==> config.mk <==
export PLATFORM = ihp-sg13g2
export DESIGN_NAME = fifo_write_arbiter_flat
export DESIGN_NICKNAME = d
export VERILOG_FILES = /design/src/rtl/fifo_arb_pkg.sv /design/src/rtl/fifo_write_arbiter_if.sv /design/src/rtl/fifo_write_arbiter_rr_pick.sv /design/src/rtl/fifo_write_arbiter.sv /design/src/flat_wrapper.sv
export SDC_FILE = /design/constraint.sdc
export NUM_CORES = 1
export LEC_CHECK = 0
export ABC_AREA = 1
export BUFFER_PORTS_ARGS = -buffer_cell sg13g2_buf_2
export CORE_MARGIN = 30
export CORE_UTILIZATION = 51
export CTS_CLUSTER_DIAMETER = 150
export DETAILED_ROUTE_END_ITERATION = 8
export PLACE_DENSITY = 0.83
export SYNTH_ARGS = -nofsm -noshare
export SYNTH_HDL_FRONTEND = slang
export SYNTH_HIERARCHICAL = 1
export SYNTH_SLANG_ARGS = --single-unit
==> constraint.sdc <==
create_clock -name clk -period 4.75 [get_ports clk]
set_clock_uncertainty 0.15 [all_clocks]
set_input_delay 0.7125 -clock clk [delete_from_list [all_inputs] [get_ports clk]]
set_output_delay 0.7125 -clock clk [all_outputs]
set_load 0.01 [all_outputs]
==> src/rtl/fifo_arb_pkg.sv <==
// Shared types for the FIFO write arbiter.
// Build option: FIFO_ARB_PRIORITY_EN makes requester 0 strict-priority.
package fifo_arb_pkg;

  typedef enum logic {
    IDLE  = 1'b0,
    GRANT = 1'b1
  } state_t;

  function automatic int id_w(input int n);
    return (n < 2) ? 1 : $clog2(n);
  endfunction

endpackage

==> src/rtl/fifo_write_arbiter_if.sv <==
// Requester handshakes and FIFO write port of the arbiter.
// The arbiter takes the slave view; producers/FIFO take the master view.
interface fifo_write_arbiter_if #(
  parameter int n_req      = 4,
  parameter int data_width = 8,
  parameter int fifo_depth = 16
);
  localparam int cw = $clog2(fifo_depth) + 1;

  logic [n_req-1:0]            req_valid;
  logic [n_req*data_width-1:0] req_data;
  logic [n_req-1:0]            req_ready;
  logic                        fifo_write;
  logic [data_width-1:0]       fifo_data_in;
  logic [cw-1:0]               fifo_count;

  modport master (
    output req_valid, req_data, fifo_count,
    input  req_ready, fifo_write, fifo_data_in
  );

  modport slave (
    input  req_valid, req_data, fifo_count,
    output req_ready, fifo_write, fifo_data_in
  );
endinterface

==> src/rtl/fifo_write_arbiter_rr_pick.sv <==
// Rotating priority encoder: first request at or after start.
// FIFO_ARB_PRIORITY_EN lets requester 0 win whenever it is valid.
module rr_pick
  import fifo_arb_pkg::*;
#(
  parameter  int n_req = 4,
  localparam int iw    = id_w(n_req)
) (
  input  logic [n_req-1:0] req,
  input  logic [iw-1:0]    start,
  input  logic [n_req-1:0] exclude,
  output logic             found,
  output logic [iw-1:0]    idx
);

  logic [n_req-1:0] cand;
  logic [iw-1:0]    pos;

  always_comb begin
    cand = req & ~exclude;
    // excluded requester is still eligible if nobody else asks
    if (cand == '0)
      cand = req;
    found = 1'b0;
    idx   = '0;
    pos   = '0;
    for (int k = n_req - 1; k >= 0; k--) begin
      pos = iw'((int'(start) + k) % n_req);
      if (cand[pos]) begin
        found = 1'b1;
        idx   = pos;
      end
    end
`ifdef FIFO_ARB_PRIORITY_EN
    if (req[0]) begin
      found = 1'b1;
      idx   = '0;
    end
`else
`endif
  end

endmodule

==> src/rtl/fifo_write_arbiter.sv <==
// Round-robin burst arbiter for one FIFO write port.
// Build option: FIFO_ARB_PRIORITY_EN (strict priority for requester 0).
module fifo_write_arbiter
  import fifo_arb_pkg::*;
#(
  parameter  int n_req      = 4,
  parameter  int data_width = 8,
  parameter  int fifo_depth = 16,
  parameter  int max_burst  = 4,
  localparam int iw         = id_w(n_req)
) (
  input  logic                  clk,
  input  logic                  reset,
  fifo_write_arbiter_if.slave   bus,
  output logic [iw-1:0]         grant_id,
  output logic                  busy
);

  localparam int cw = $clog2(fifo_depth) + 1;
  localparam int sw = cw + 1;
  localparam int bw = $clog2(max_burst + 1);

  state_t           state, state_n;
  logic [iw-1:0]    grant_n, last, last_n;
  logic [bw-1:0]    burst_cnt, burst_n;
  logic [sw-1:0]    level;
  logic             space, xfer, rel, cur_valid;
  logic [n_req-1:0] gmask, excl;
  logic [iw-1:0]    start;
  logic             found;
  logic [iw-1:0]    idx;
  logic [data_width-1:0] cur_data;

  function automatic logic [iw-1:0] inc(input logic [iw-1:0] x);
    return (x == iw'(n_req - 1)) ? '0 : x + 1'b1;
  endfunction

  // the registered write is not yet in count, so include it
  assign level = {1'b0, bus.fifo_count} + sw'(bus.fifo_write);
  assign space = level < sw'(fifo_depth);

  assign gmask     = n_req'(1) << grant_id;
  assign cur_valid = bus.req_valid[grant_id];
  assign cur_data  = bus.req_data[int'(grant_id)*data_width +: data_width];
  assign xfer      = (state == GRANT) && cur_valid && space;
  assign busy      = (state == GRANT);

  assign bus.req_ready = (state == GRANT && space) ? gmask : '0;

  assign rel = (state == GRANT) &&
    (!cur_valid ||
     (xfer && ({1'b0, burst_cnt} + 1'b1 == (bw+1)'(max_burst))));

  rr_pick #(.n_req(n_req)) u_pick (
    .req     (bus.req_valid),
    .start   (start),
    .exclude (excl),
    .found   (found),
    .idx     (idx)
  );

  always_comb begin
    state_n = state;
    grant_n = grant_id;
    last_n  = last;
    burst_n = burst_cnt;
    start   = inc(last);
    excl    = '0;
    unique case (1'b1)
      state == IDLE: begin
        if (found) begin
          state_n = GRANT;
          grant_n = idx;
          burst_n = '0;
        end
      end
      default: begin
        start = inc(grant_id);
        excl  = gmask;
        if (xfer)
          burst_n = burst_cnt + 1'b1;
        if (rel) begin
          last_n = grant_id;
          if (found) begin
            grant_n = idx;
            burst_n = '0;
          end else begin
            state_n = IDLE;
          end
        end
      end
    endcase
  end

  always_ff @(posedge clk or negedge reset) begin
    if (!reset) begin
      state            <= IDLE;
      grant_id         <= '0;
      last             <= iw'(n_req - 1);
      burst_cnt        <= '0;
      bus.fifo_write   <= 1'b0;
      bus.fifo_data_in <= '0;
    end else begin
      state          <= state_n;
      grant_id       <= grant_n;
      last           <= last_n;
      burst_cnt      <= burst_n;
      bus.fifo_write <= xfer;
      if (xfer)
        bus.fifo_data_in <= cur_data;
    end
  end

endmodule
==> src/flat_wrapper.sv <==
// flat-port wrapper written by rule: the top's interface ports become plain ports
module fifo_write_arbiter_flat import fifo_arb_pkg::*;
#(
  parameter  int n_req      = 4,
  parameter  int data_width = 8,
  parameter  int fifo_depth = 16,
  parameter  int max_burst  = 4,
  localparam int iw         = id_w(n_req)
)
  (clk, reset, grant_id, busy, bus_req_valid, bus_req_data, bus_fifo_count, bus_req_ready, bus_fifo_write, bus_fifo_data_in);
  fifo_write_arbiter_if #(.n_req(n_req), .data_width(data_width), .fifo_depth(fifo_depth)) bus_i ();
  input  logic clk;
  input  logic reset;
  output logic [iw-1:0] grant_id;
  output logic busy;
  input wire logic [$bits(bus_i.req_valid)-1:0] bus_req_valid;
  input wire logic [$bits(bus_i.req_data)-1:0] bus_req_data;
  input wire logic [$bits(bus_i.fifo_count)-1:0] bus_fifo_count;
  output wire logic [$bits(bus_i.req_ready)-1:0] bus_req_ready;
  output wire logic [$bits(bus_i.fifo_write)-1:0] bus_fifo_write;
  output wire logic [$bits(bus_i.fifo_data_in)-1:0] bus_fifo_data_in;
  assign bus_i.req_valid = bus_req_valid;
  assign bus_i.req_data = bus_req_data;
  assign bus_i.fifo_count = bus_fifo_count;
  assign bus_req_ready = bus_i.req_ready;
  assign bus_fifo_write = bus_i.fifo_write;
  assign bus_fifo_data_in = bus_i.fifo_data_in;
  fifo_write_arbiter #(.n_req(n_req), .data_width(data_width), .fifo_depth(fifo_depth), .max_burst(max_burst)) u_core (.clk(clk), .reset(reset), .bus(bus_i), .grant_id(grant_id), .busy(busy));
endmodule
==> results of run 1 <==
synth_stat cells, types with 2 or more instances:
cell type,number,area share (%)
inv_2,2,0.63
buf_8,2,2.0
dfrbpq_1,17,36
a21o_1,8,4.4
nor2_2,8,3.8
nor2_1,18,5.6
nand2_2,7,3.3
o21ai_1,6,2.3
nor2b_2,2,1.1
inv_1,19,4.5
xnor2_1,2,1.3
nor2b_1,4,1.6
nand2b_1,2,0.78
nand2_1,29,9.1
a22oi_1,16,7.5
nand3_1,26,10
a21oi_1,9,3.5
power groups by stage:
stage | Combinational (uW) | Clock, uW | Sequential [uW]
after floorplan | 339 | 0 | 307
after global placement | 459 | 0 | 301
after detailed placement | 464 | 0 | 302
after CTS | 467 | 57.3 | 299
after global routing | 526 | 63.7 | 302
final | 468 | 55.9 | 299
path summary, 6_finish.rpt:
kind                                            startpoint                         end  slack [ns]  cells after the start
worst max-delay path                     bus_fifo_count[3]            bus_req_ready[2]        2.71                      7
worst min-delay path            u_core/bus.fifo_data_in[1]  u_core/bus.fifo_data_in[1]        0.16                      1
worst max register to register                 u_core/busy         u_core/burst_cnt[0]        2.90                     12
worst min register to register  u_core/bus.fifo_data_in[1]  u_core/bus.fifo_data_in[1]        0.16                      1
max in group asynchronous                            reset  u_core/bus.fifo_data_in[1]        3.59                      2
min in group asynchronous                            reset          u_core/grant_id[1]        0.57                      1
layout make-up:
class / instances / area, um^2
clock buffer: 5 / 45.4
clock inverter: 3 / 16.3
fill: 253 / 1370
inverter: 21 / 118
multi-input combinational: 141 / 1310
sequential: 17 / 833
timing repair buffer: 67 / 591
registers in the layout, indices dropped and copies added (netlist names):
name                     flops
u_core/bus.fifo_write        1
u_core/last                  2
u_core/grant_id              2
u_core/busy                  1
u_core/burst_cnt             3
u_core/bus.fifo_data_in      8
metal layers:
metal / wire, um / vias to the layer above / GRT usage (%) / share of wire (%)
Metal3: 2700 / 17 / 8.50 / 45
Metal4: 88 / 0 / 0 / 1.5
Metal2: 3160 / 621 / 12.1 / 53
Metal1: - / 764 / - / -
Metal5: 0 / - / 0 / 0
cells by family after synthesis:
group                     synth area share (%)
buffers and inverters                     7.52
DFF                                       36.0
and+or+nand+nor                           36.9
AOI/OAI and AO/OA                         17.8
xor gates and xnor gates                  1.88
through the flow:
stage / power (uW) / util (%) / std cells
floorplan: 646 / - / 182
global placement: 760 / 66.5 / 246
detailed placement: 766 / 66.5 / 246
global route: 892 / 68.0 / 254
CTS: 823 / 68.0 / 254
finish: 822 / 68.0 / 254
==> run_results.csv, run 1 <==
group,metric,value,unit
critical_path,criticalPathCategory,"in2out",
sta,slew_headroom,83.8,%
sta,holdWs,0.162,ns
pwr,netSwitchingFraction,40.7,%
route,wirelength,5950,um
sta,slew_viol_final,0,
outcome,outcome,"finished, final reports clean",
clock_tree,root_buffer,"buf_2",
critical_path,start_kind,"input pin",
clock_tree,cts.sinks,17,
critical_path,critPathBufInv,2,
pwr,clock_power_share,6.8,%
yosys,syn_avg_cell_area,12.7,um^2
yosys,synthCells,182,
pwr,ir_worst_vdd,2.35,mV
clock_tree,worstSkewPairLatency,0.19,ns
floorplan,die_area,0.0162,mm^2
sta,tightest_slew,0.406,ns
floorplan,taps,0,
placed_design,port_buffers,58,
floorplan,start_util,54.0,%
sta,fin_setup_tns,0,ns
critical_path,required,3.89,ns
pwr,p_leak,0.0975,uW
finish,syn2layout_area_growth,25.8,%
clock_tree,cts_max_level,2,
clock_tree,cts-buffers-inserted,5,
pwr,switchingPower,334,uW
critical_path,cpPeakStageDelay,0.11,ns
placed_design,gp_congestion,0.555,
clock_tree,tritoncts,"built",
grt,grt_pass1_vias,1447,
grt,grt_overflow,0,
sta,post-route-period-util,42.9,%
placed_design,place_area,0.00285,mm^2
yosys,yosysSeqAreaShare,36.0,%
pwr,power.density,282,mW/mm^2
clock_tree,post_cts_resized,0,
critical_path,cp_slowest_cell,"buf_2",
clock_tree,clockBufferDepth,2,
worst_hold_path,hp-class,"reg2reg",
grt,antenna_found_initial,0,
critical_path,cp_cell_sequence,"buf_2 -> nand2_1 -> nor2b_1 -> nand2_1 -> nand2_2 -> nor2b_1 -> buf_2",
route,ant_nets,0,
sta,fanout_violations,0,
route,dr.pass1.iters,4,
pwr,intPower,488,uW
grt,grt_max_degree,9,
route,vias,1402,
finish,drive_above_1_share,32.7,%
sta,fmax,491,MHz
clock_tree,cts.reportedPaths.clkPinSlew,0.05,ns
placed_design,place_hpwl,5180,um
yosys,yosysWarnings,5,
yosys,ys_types,22,
flow_run,maxCapViolations,0,
floorplan,rows,17,
finish,final_nets,296,
floorplan,die_y,127,um
finish,mostFrequentLayoutCells,"buf_2, nand2_1, nand3_1",
finish,finalInstanceArea,0.00291,mm^2
route,wl_per_cell,23.4,um
clock_tree,hold_buffers,0,
yosys,syn_area,0.00232,mm^2
critical_path,worstPathArrival,1.17,ns
sta,setup_violations,0,
grt,grt_use_total,5.06,%
pwr,pwr-share-comb,56.9,%
route,viasPerCell,5.52,
sta,rsz0062_at_grt,"no",
pwr,pwr-share-seq,36.3,%
yosys,synth.net_count,225,
critical_path,crit_fanout,6,
route,detail_route.iter0.violations,70,
sta,hold_viol_final,0,
grt,grt_pass1_wl,9040,um
placed_design,dpl_worst_slack,2.67,ns
yosys,synth-main-ff-cell,"dfrbpq_1",
sta,period_needed,2.04,ns
sta,worst_slack,2.71,ns
finish,diodes,0,
yosys,ys_ff_latch,17,
finish,final_common_cell,"buf_2",
floorplan,die_x,127,um
floorplan,coreArea,0.00429,mm^2
floorplan,ios,59,
critical_path,cp-end-kind,"output port",
clock_tree,cts_post_setup_buffers_inserted,0,
critical_path,path_delay_family,"simple AND/OR/NAND/NOR gates",
route,drt_drc_violations_left,0,
Power figures use the tool's default switching activity.
==> run 2: changes to the inputs <==
CORE_UTILIZATION = 45   (was 51)
PLACE_DENSITY = 0.77   (was 0.83)
clock period = 1.66 ns   (was 4.75 ns; I/O delays follow)
==> run_results.csv, run 2 (same netlist as run 1, synthesis figures left out) <==
group,metric,value,unit
clock_tree,cts-buffers-inserted,5,
critical_path,rr_startpoint,"u_core/grant_id[0]",
clock_tree,tritoncts,"built",
route,detail_route.iter0.violations,91,
placed_design,port_buffers,58,
pwr,power.density,835,mW/mm^2
placed_design,gp_congestion,0.527,
floorplan,die_x,132,um
placed_design,dpl_worst_slack,0.0499,ns
sta,fmax,656,MHz
grt,grt_max_degree,9,
finish,syn2layout_area_growth,34.4,%
placed_design,place_hpwl,5480,um
flow_run,maxCapViolations,0,
sta,setup_violations,0,
clock_tree,cts.sinks,17,
clock_tree,worstSkewPairLatency,0.19,ns
floorplan,taps,0,
critical_path,cp-end-kind,"flip-flop",
finish,final_common_cell,"buf_2",
critical_path,required,1.58,ns
sta,slew_headroom,89.9,%
clock_tree,cts.reportedPaths.clkPinSlew,0.04,ns
sta,hold_viol_final,0,
sta,holdWs,0.122,ns
critical_path,cp_cell_sequence,"inv_4 -> nor2_2 -> inv_2 -> nor2_2 -> nor2_2 -> nor2_2 -> nand3_1 -> nand3_1 -> nand2_2 -> and2_1 -> nor2_1 -> nand3_1 -> nand2_2 -> nand3_1 -> nand2_1",
route,viasPerCell,5.37,
route,metal4_length,66,um
placed_design,place_area,0.00289,mm^2
route,drt_drc_violations_left,0,
floorplan,rows,18,
finish,postLayoutCoreUtil,64.4,%
pwr,ir_worst_vdd,10.4,mV
critical_path,r2r_slack,0.14,ns
floorplan,ios,59,
pwr,p_leak,0.126,uW
route,ant_nets,0,
sta,post-route-period-util,91.8,%
grt,grt_overflow,0,
critical_path,cp_slowest_cell,"dfrbpq_2",
finish,drive_above_1_share,39.2,%
critical_path,r2r_end,"u_core/grant_id[0]",
finish,diodes,0,
route,wl_per_cell,23.8,um
sta,rsz0062_at_grt,"yes",
critical_path,cpPeakStageDelay,0.22,ns
critical_path,criticalPathCategory,"reg2reg",
worst_hold_path,hp-class,"in2async",
finish,mostFrequentLayoutCells,"buf_2, nand3_1, buf_1, nand2_1, inv_1",
outcome,outcome,"finished, final reports clean",
route,wirelength,6380,um
route,dr.pass1.iters,4,
route,vias,1439,
critical_path,rr_worst_depth,15,
sta,worst_slack,0.136,ns
floorplan,die_area,0.0174,mm^2
finish,final_nets,310,
sta,tightest_slew,0.254,ns
clock_tree,clockBufferDepth,2,
clock_tree,root_buffer,"buf_4",
floorplan,die_y,132,um
critical_path,crit_fanout,5,
critical_path,start_kind,"flip-flop",
sta,slew_viol_final,0,
grt,grt_pass1_wl,9420,um
grt,grt_pass1_vias,1449,
finish,finalInstanceArea,0.00311,mm^2
clock_tree,cts_max_level,2,
route,wl_metal3,2530,um
sta,fanout_violations,0,
route,wl_metal2,3790,um
finish,top_register,"u_core/bus.fifo_data_in",
floorplan,start_util,47.9,%
sta,fin_setup_tns,0,ns
critical_path,worstPathArrival,1.44,ns
sta,period_needed,1.52,ns
grt,antenna_found_initial,0,
finish,largest_reg_flops,8,
floorplan,coreArea,0.00483,mm^2
finish,biggestRegsByFlops,"u_core/bus.fifo_data_in: 8 flops, u_core/burst_cnt: 3 flops",
grt,grt_use_total,4.86,%
==> run 2: changes by cell type in the layout (fill, tap and decap cells not counted), sizes merged <==
cell / before / now
buf: 72 / 86
==> run 2: worst max-delay path by stage <==
stage	from	endpoint	slack, ns
after floorplan	u_core/grant_id[0]	u_core/burst_cnt[1]	0.007
after global placement	u_core/grant_id[1]	u_core/grant_id[0]	0.03
after detailed placement	u_core/grant_id[1]	u_core/grant_id[0]	0.05
after CTS	u_core/grant_id[0]	u_core/grant_id[0]	0.03
after global routing	u_core/grant_id[0]	u_core/grant_id[0]	-0.02
final	u_core/grant_id[0]	u_core/grant_id[0]	0.14
==> run 2: stage by stage <==
| step | total power [uW] | cells |
|---|---|---|
| after detailed placement | 2220 | 250 |
| final | 2600 | 268 |
| after global routing | 2810 | 268 |
| after global placement | 2200 | 250 |
| after floorplan | 1860 | 182 |
| after CTS | 2430 | 258 |
==> run 2: metal layers <==
metal / share of wire [%] / vias up / track usage (%)
Metal1: - / 797 / -
Metal2: 59 / 626 / 12.5
Metal3: 40 / 16 / 7.53
Metal4: 1.0 / 0 / 0
Metal5: 0 / - / 0
==> run 2: final cells by class <==
class / instances / area, um^2
Timing Repair Buffer: 81 / 697
Multi-Input combinational cell: 141 / 1360
Clock buffer: 5 / 72.6
Inverter: 21 / 132
Fill cell: 265 / 1720
Sequential cell: 17 / 838
Clock inverter: 3 / 16.3
==> run 2: power breakdown <==
part           internal, uW  total (uW)  switching [uW]
Sequential              800         875            75.0
Combinational           645        1510             869
Clock                   116         212            95.9
Total                  1560        2600            1040
==> run 2: worst max-delay path: cells and delay by family (launching register included) <==
family	cells	cell delay [ns]
DFF	1	0.22
and+or+nand+nor	13	0.97
buffers and inverters	2	0.08
==> run 2: repair_timing <==
| item | CTS | global route |
|---|---|---|
| setup buffers | 0 | 10 |
| hold buffers | 0 | 0 |
| resized for setup | 0 | 20 |
| endpoints found under the setup margin | 0 | 5 |
==> run 3: changes to the inputs <==
BUFFER_PORTS_ARGS = not set   (was -buffer_cell sg13g2_buf_2)
CORE_UTILIZATION = 32   (was 45)
DONT_BUFFER_PORTS = 1   (was not set)
PLACE_DENSITY = not set   (was 0.77)
SETUP_SLACK_MARGIN = 0.2   (was not set)
==> run_results.csv, run 3 (same netlist as run 1, synthesis figures left out) <==
group,metric,value,unit
placed_design,dp_cells,192,
critical_path,path_delay_family,"simple AND/OR/NAND/NOR gates",
sta,post-route-period-util,95.9,%
sta,hold_viol_final,0,
clock_tree,clockBufferDepth,2,
sta,slew_viol_final,0,
clock_tree,cts_max_level,2,
route,ant_nets,0,
route,wirelength,6300,um
placed_design,place_hpwl,5030,um
critical_path,cpPeakStageDelay,0.21,ns
clock_tree,hold_buffers,0,
sta,holdWs,0.00618,ns
route,wl_metal2,4000,um
worst_hold_path,hp-class,"in2async",
critical_path,cp_cell_sequence,"inv_4 -> nor2_2 -> inv_2 -> nor2_2 -> nor2_2 -> nor2_2 -> nand3_1 -> buf_1 -> nand3_1 -> nand2_2 -> and2_1 -> nand3_1 -> inv_2 -> nand2_2 -> nand2_2 -> nand2_2 -> nand2_2",
grt,grt_overflow,0,
finish,biggestRegsByFlops,"u_core/bus.fifo_data_in: 8 flops, u_core/burst_cnt: 3 flops",
finish,drive_above_1_share,26.1,%
floorplan,die_y,145,um
critical_path,crit_fanout,5,
critical_path,critPathBufInv,4,
finish,top_register,"u_core/bus.fifo_data_in",
sta,fmax,628,MHz
floorplan,taps,0,
sta,fanout_violations,0,
critical_path,criticalPathCategory,"reg2reg",
clock_tree,worstSkewPairLatency,0.19,ns
grt,grt_pass1_vias,1345,
sta,worst_slack,0.0685,ns
finish,final_common_cell,"buf_1",
finish,final_nets,268,
placed_design,dpl_worst_slack,0.0490,ns
critical_path,crit_top_cell,"nand2_2",
placed_design,port_buffers,0,
critical_path,cp_slowest_cell,"dfrbpq_2",
route,drt_drc_violations_left,0,
critical_path,worstPathArrival,1.51,ns
route,detail_route.iter0.violations,102,
placed_design,gp_congestion,0.504,
sta,rsz0062_at_grt,"yes",
clock_tree,root_buffer,"buf_4",
finish,diodes,0,
route,wl_per_cell,27.9,um
finish,layout.cells.non_filler,226,
clock_tree,cts-buffers-inserted,5,
finish,postLayoutCoreUtil,38.9,%
route,vias,1337,
route,metal4_length,99,um
floorplan,rows,22,
floorplan,start_util,33.0,%
clock_tree,tritoncts,"built",
route,viasPerCell,5.92,
grt,antenna_found_initial,0,
critical_path,required,1.58,ns
outcome,outcome,"finished, final reports clean",
floorplan,die_x,145,um
finish,largest_reg_flops,8,
clock_tree,cts.sinks,17,
clock_tree,cts.reportedPaths.clkPinSlew,0.04,ns
route,wl_metal3,2200,um
finish,mostFrequentLayoutCells,"buf_1, nand3_1, nand2_1",
floorplan,ios,59,
sta,slew_headroom,91.3,%
sta,tightest_slew,0.218,ns
finish,syn2layout_area_growth,18.1,%
grt,grt_use_total,3.98,%
critical_path,start_kind,"flip-flop",
grt,grt_pass1_wl,9330,um
critical_path,cp-end-kind,"flip-flop",
flow_run,maxCapViolations,0,
route,dr.pass1.iters,4,
grt,grt_max_degree,18,
sta,setup_violations,0,
sta,period_needed,1.59,ns
floorplan,coreArea,0.00703,mm^2
floorplan,die_area,0.0211,mm^2
==> run 3: cell types whose count changed in the layout (fill, tap and decap cells not counted), sizes merged <==
cell	delta
buf	-42
==> run 3: area by class of cell <==
class / instances / area [um^2]
clock buffers: 5 / 72.6
clock inverters: 3 / 16.3
fillers: 481 / 4290
inverters: 21 / 132
multi-input cells: 141 / 1380
flip-flops and latches: 17 / 838
repair buffers: 39 / 301
==> run 3: worst paths after layout <==
check / from / endpoint / slack (ns) / depth (start not counted)
max in group asynchronous: reset / u_core/burst_cnt[1] / 1.33 / 0
worst min register to register: u_core/last[1] / u_core/last[1] / 0.16 / 2
worst max register to register: u_core/grant_id[0] / u_core/burst_cnt[1] / 0.07 / 17
worst max-delay path: u_core/grant_id[0] / u_core/burst_cnt[1] / 0.07 / 17
worst min-delay path: reset / u_core/burst_cnt[2] / 0.006 / 0
min in group clk: bus_req_data[11] / u_core/bus.fifo_data_in[3] / 0.14 / 3
==> run 3: what timing repair did <==
action,in CTS,in global routing
pin swaps,15,11
hold endpoints to repair,0,0
resized for setup,11,14
setup buffers,18,8
setup endpoints to repair,19,19
==> run 3: per-layer routing <==
layer / up-vias / part of all wire, % / track usage (%)
Metal1: 712 / - / -
Metal2: 599 / 63 / 11.5
Metal3: 26 / 35 / 5.13
Metal4: 0 / 1.6 / 0.0421
Metal5: - / 0 / 0
==> run 3: metrics by stage <==
step / instance area, um^2 / TNS (ns)
after floorplan: 2340 / 0
after global placement: 2380 / 0
after detailed placement: 2380 / 0
after CTS: 2640 / 0
after global routing: 2740 / -0.103
final: 2740 / 0
Power of run 3 is left out: the tool's default activity adds up to more than one toggle a clock period on the data nets, which glitch-free logic cannot reach.
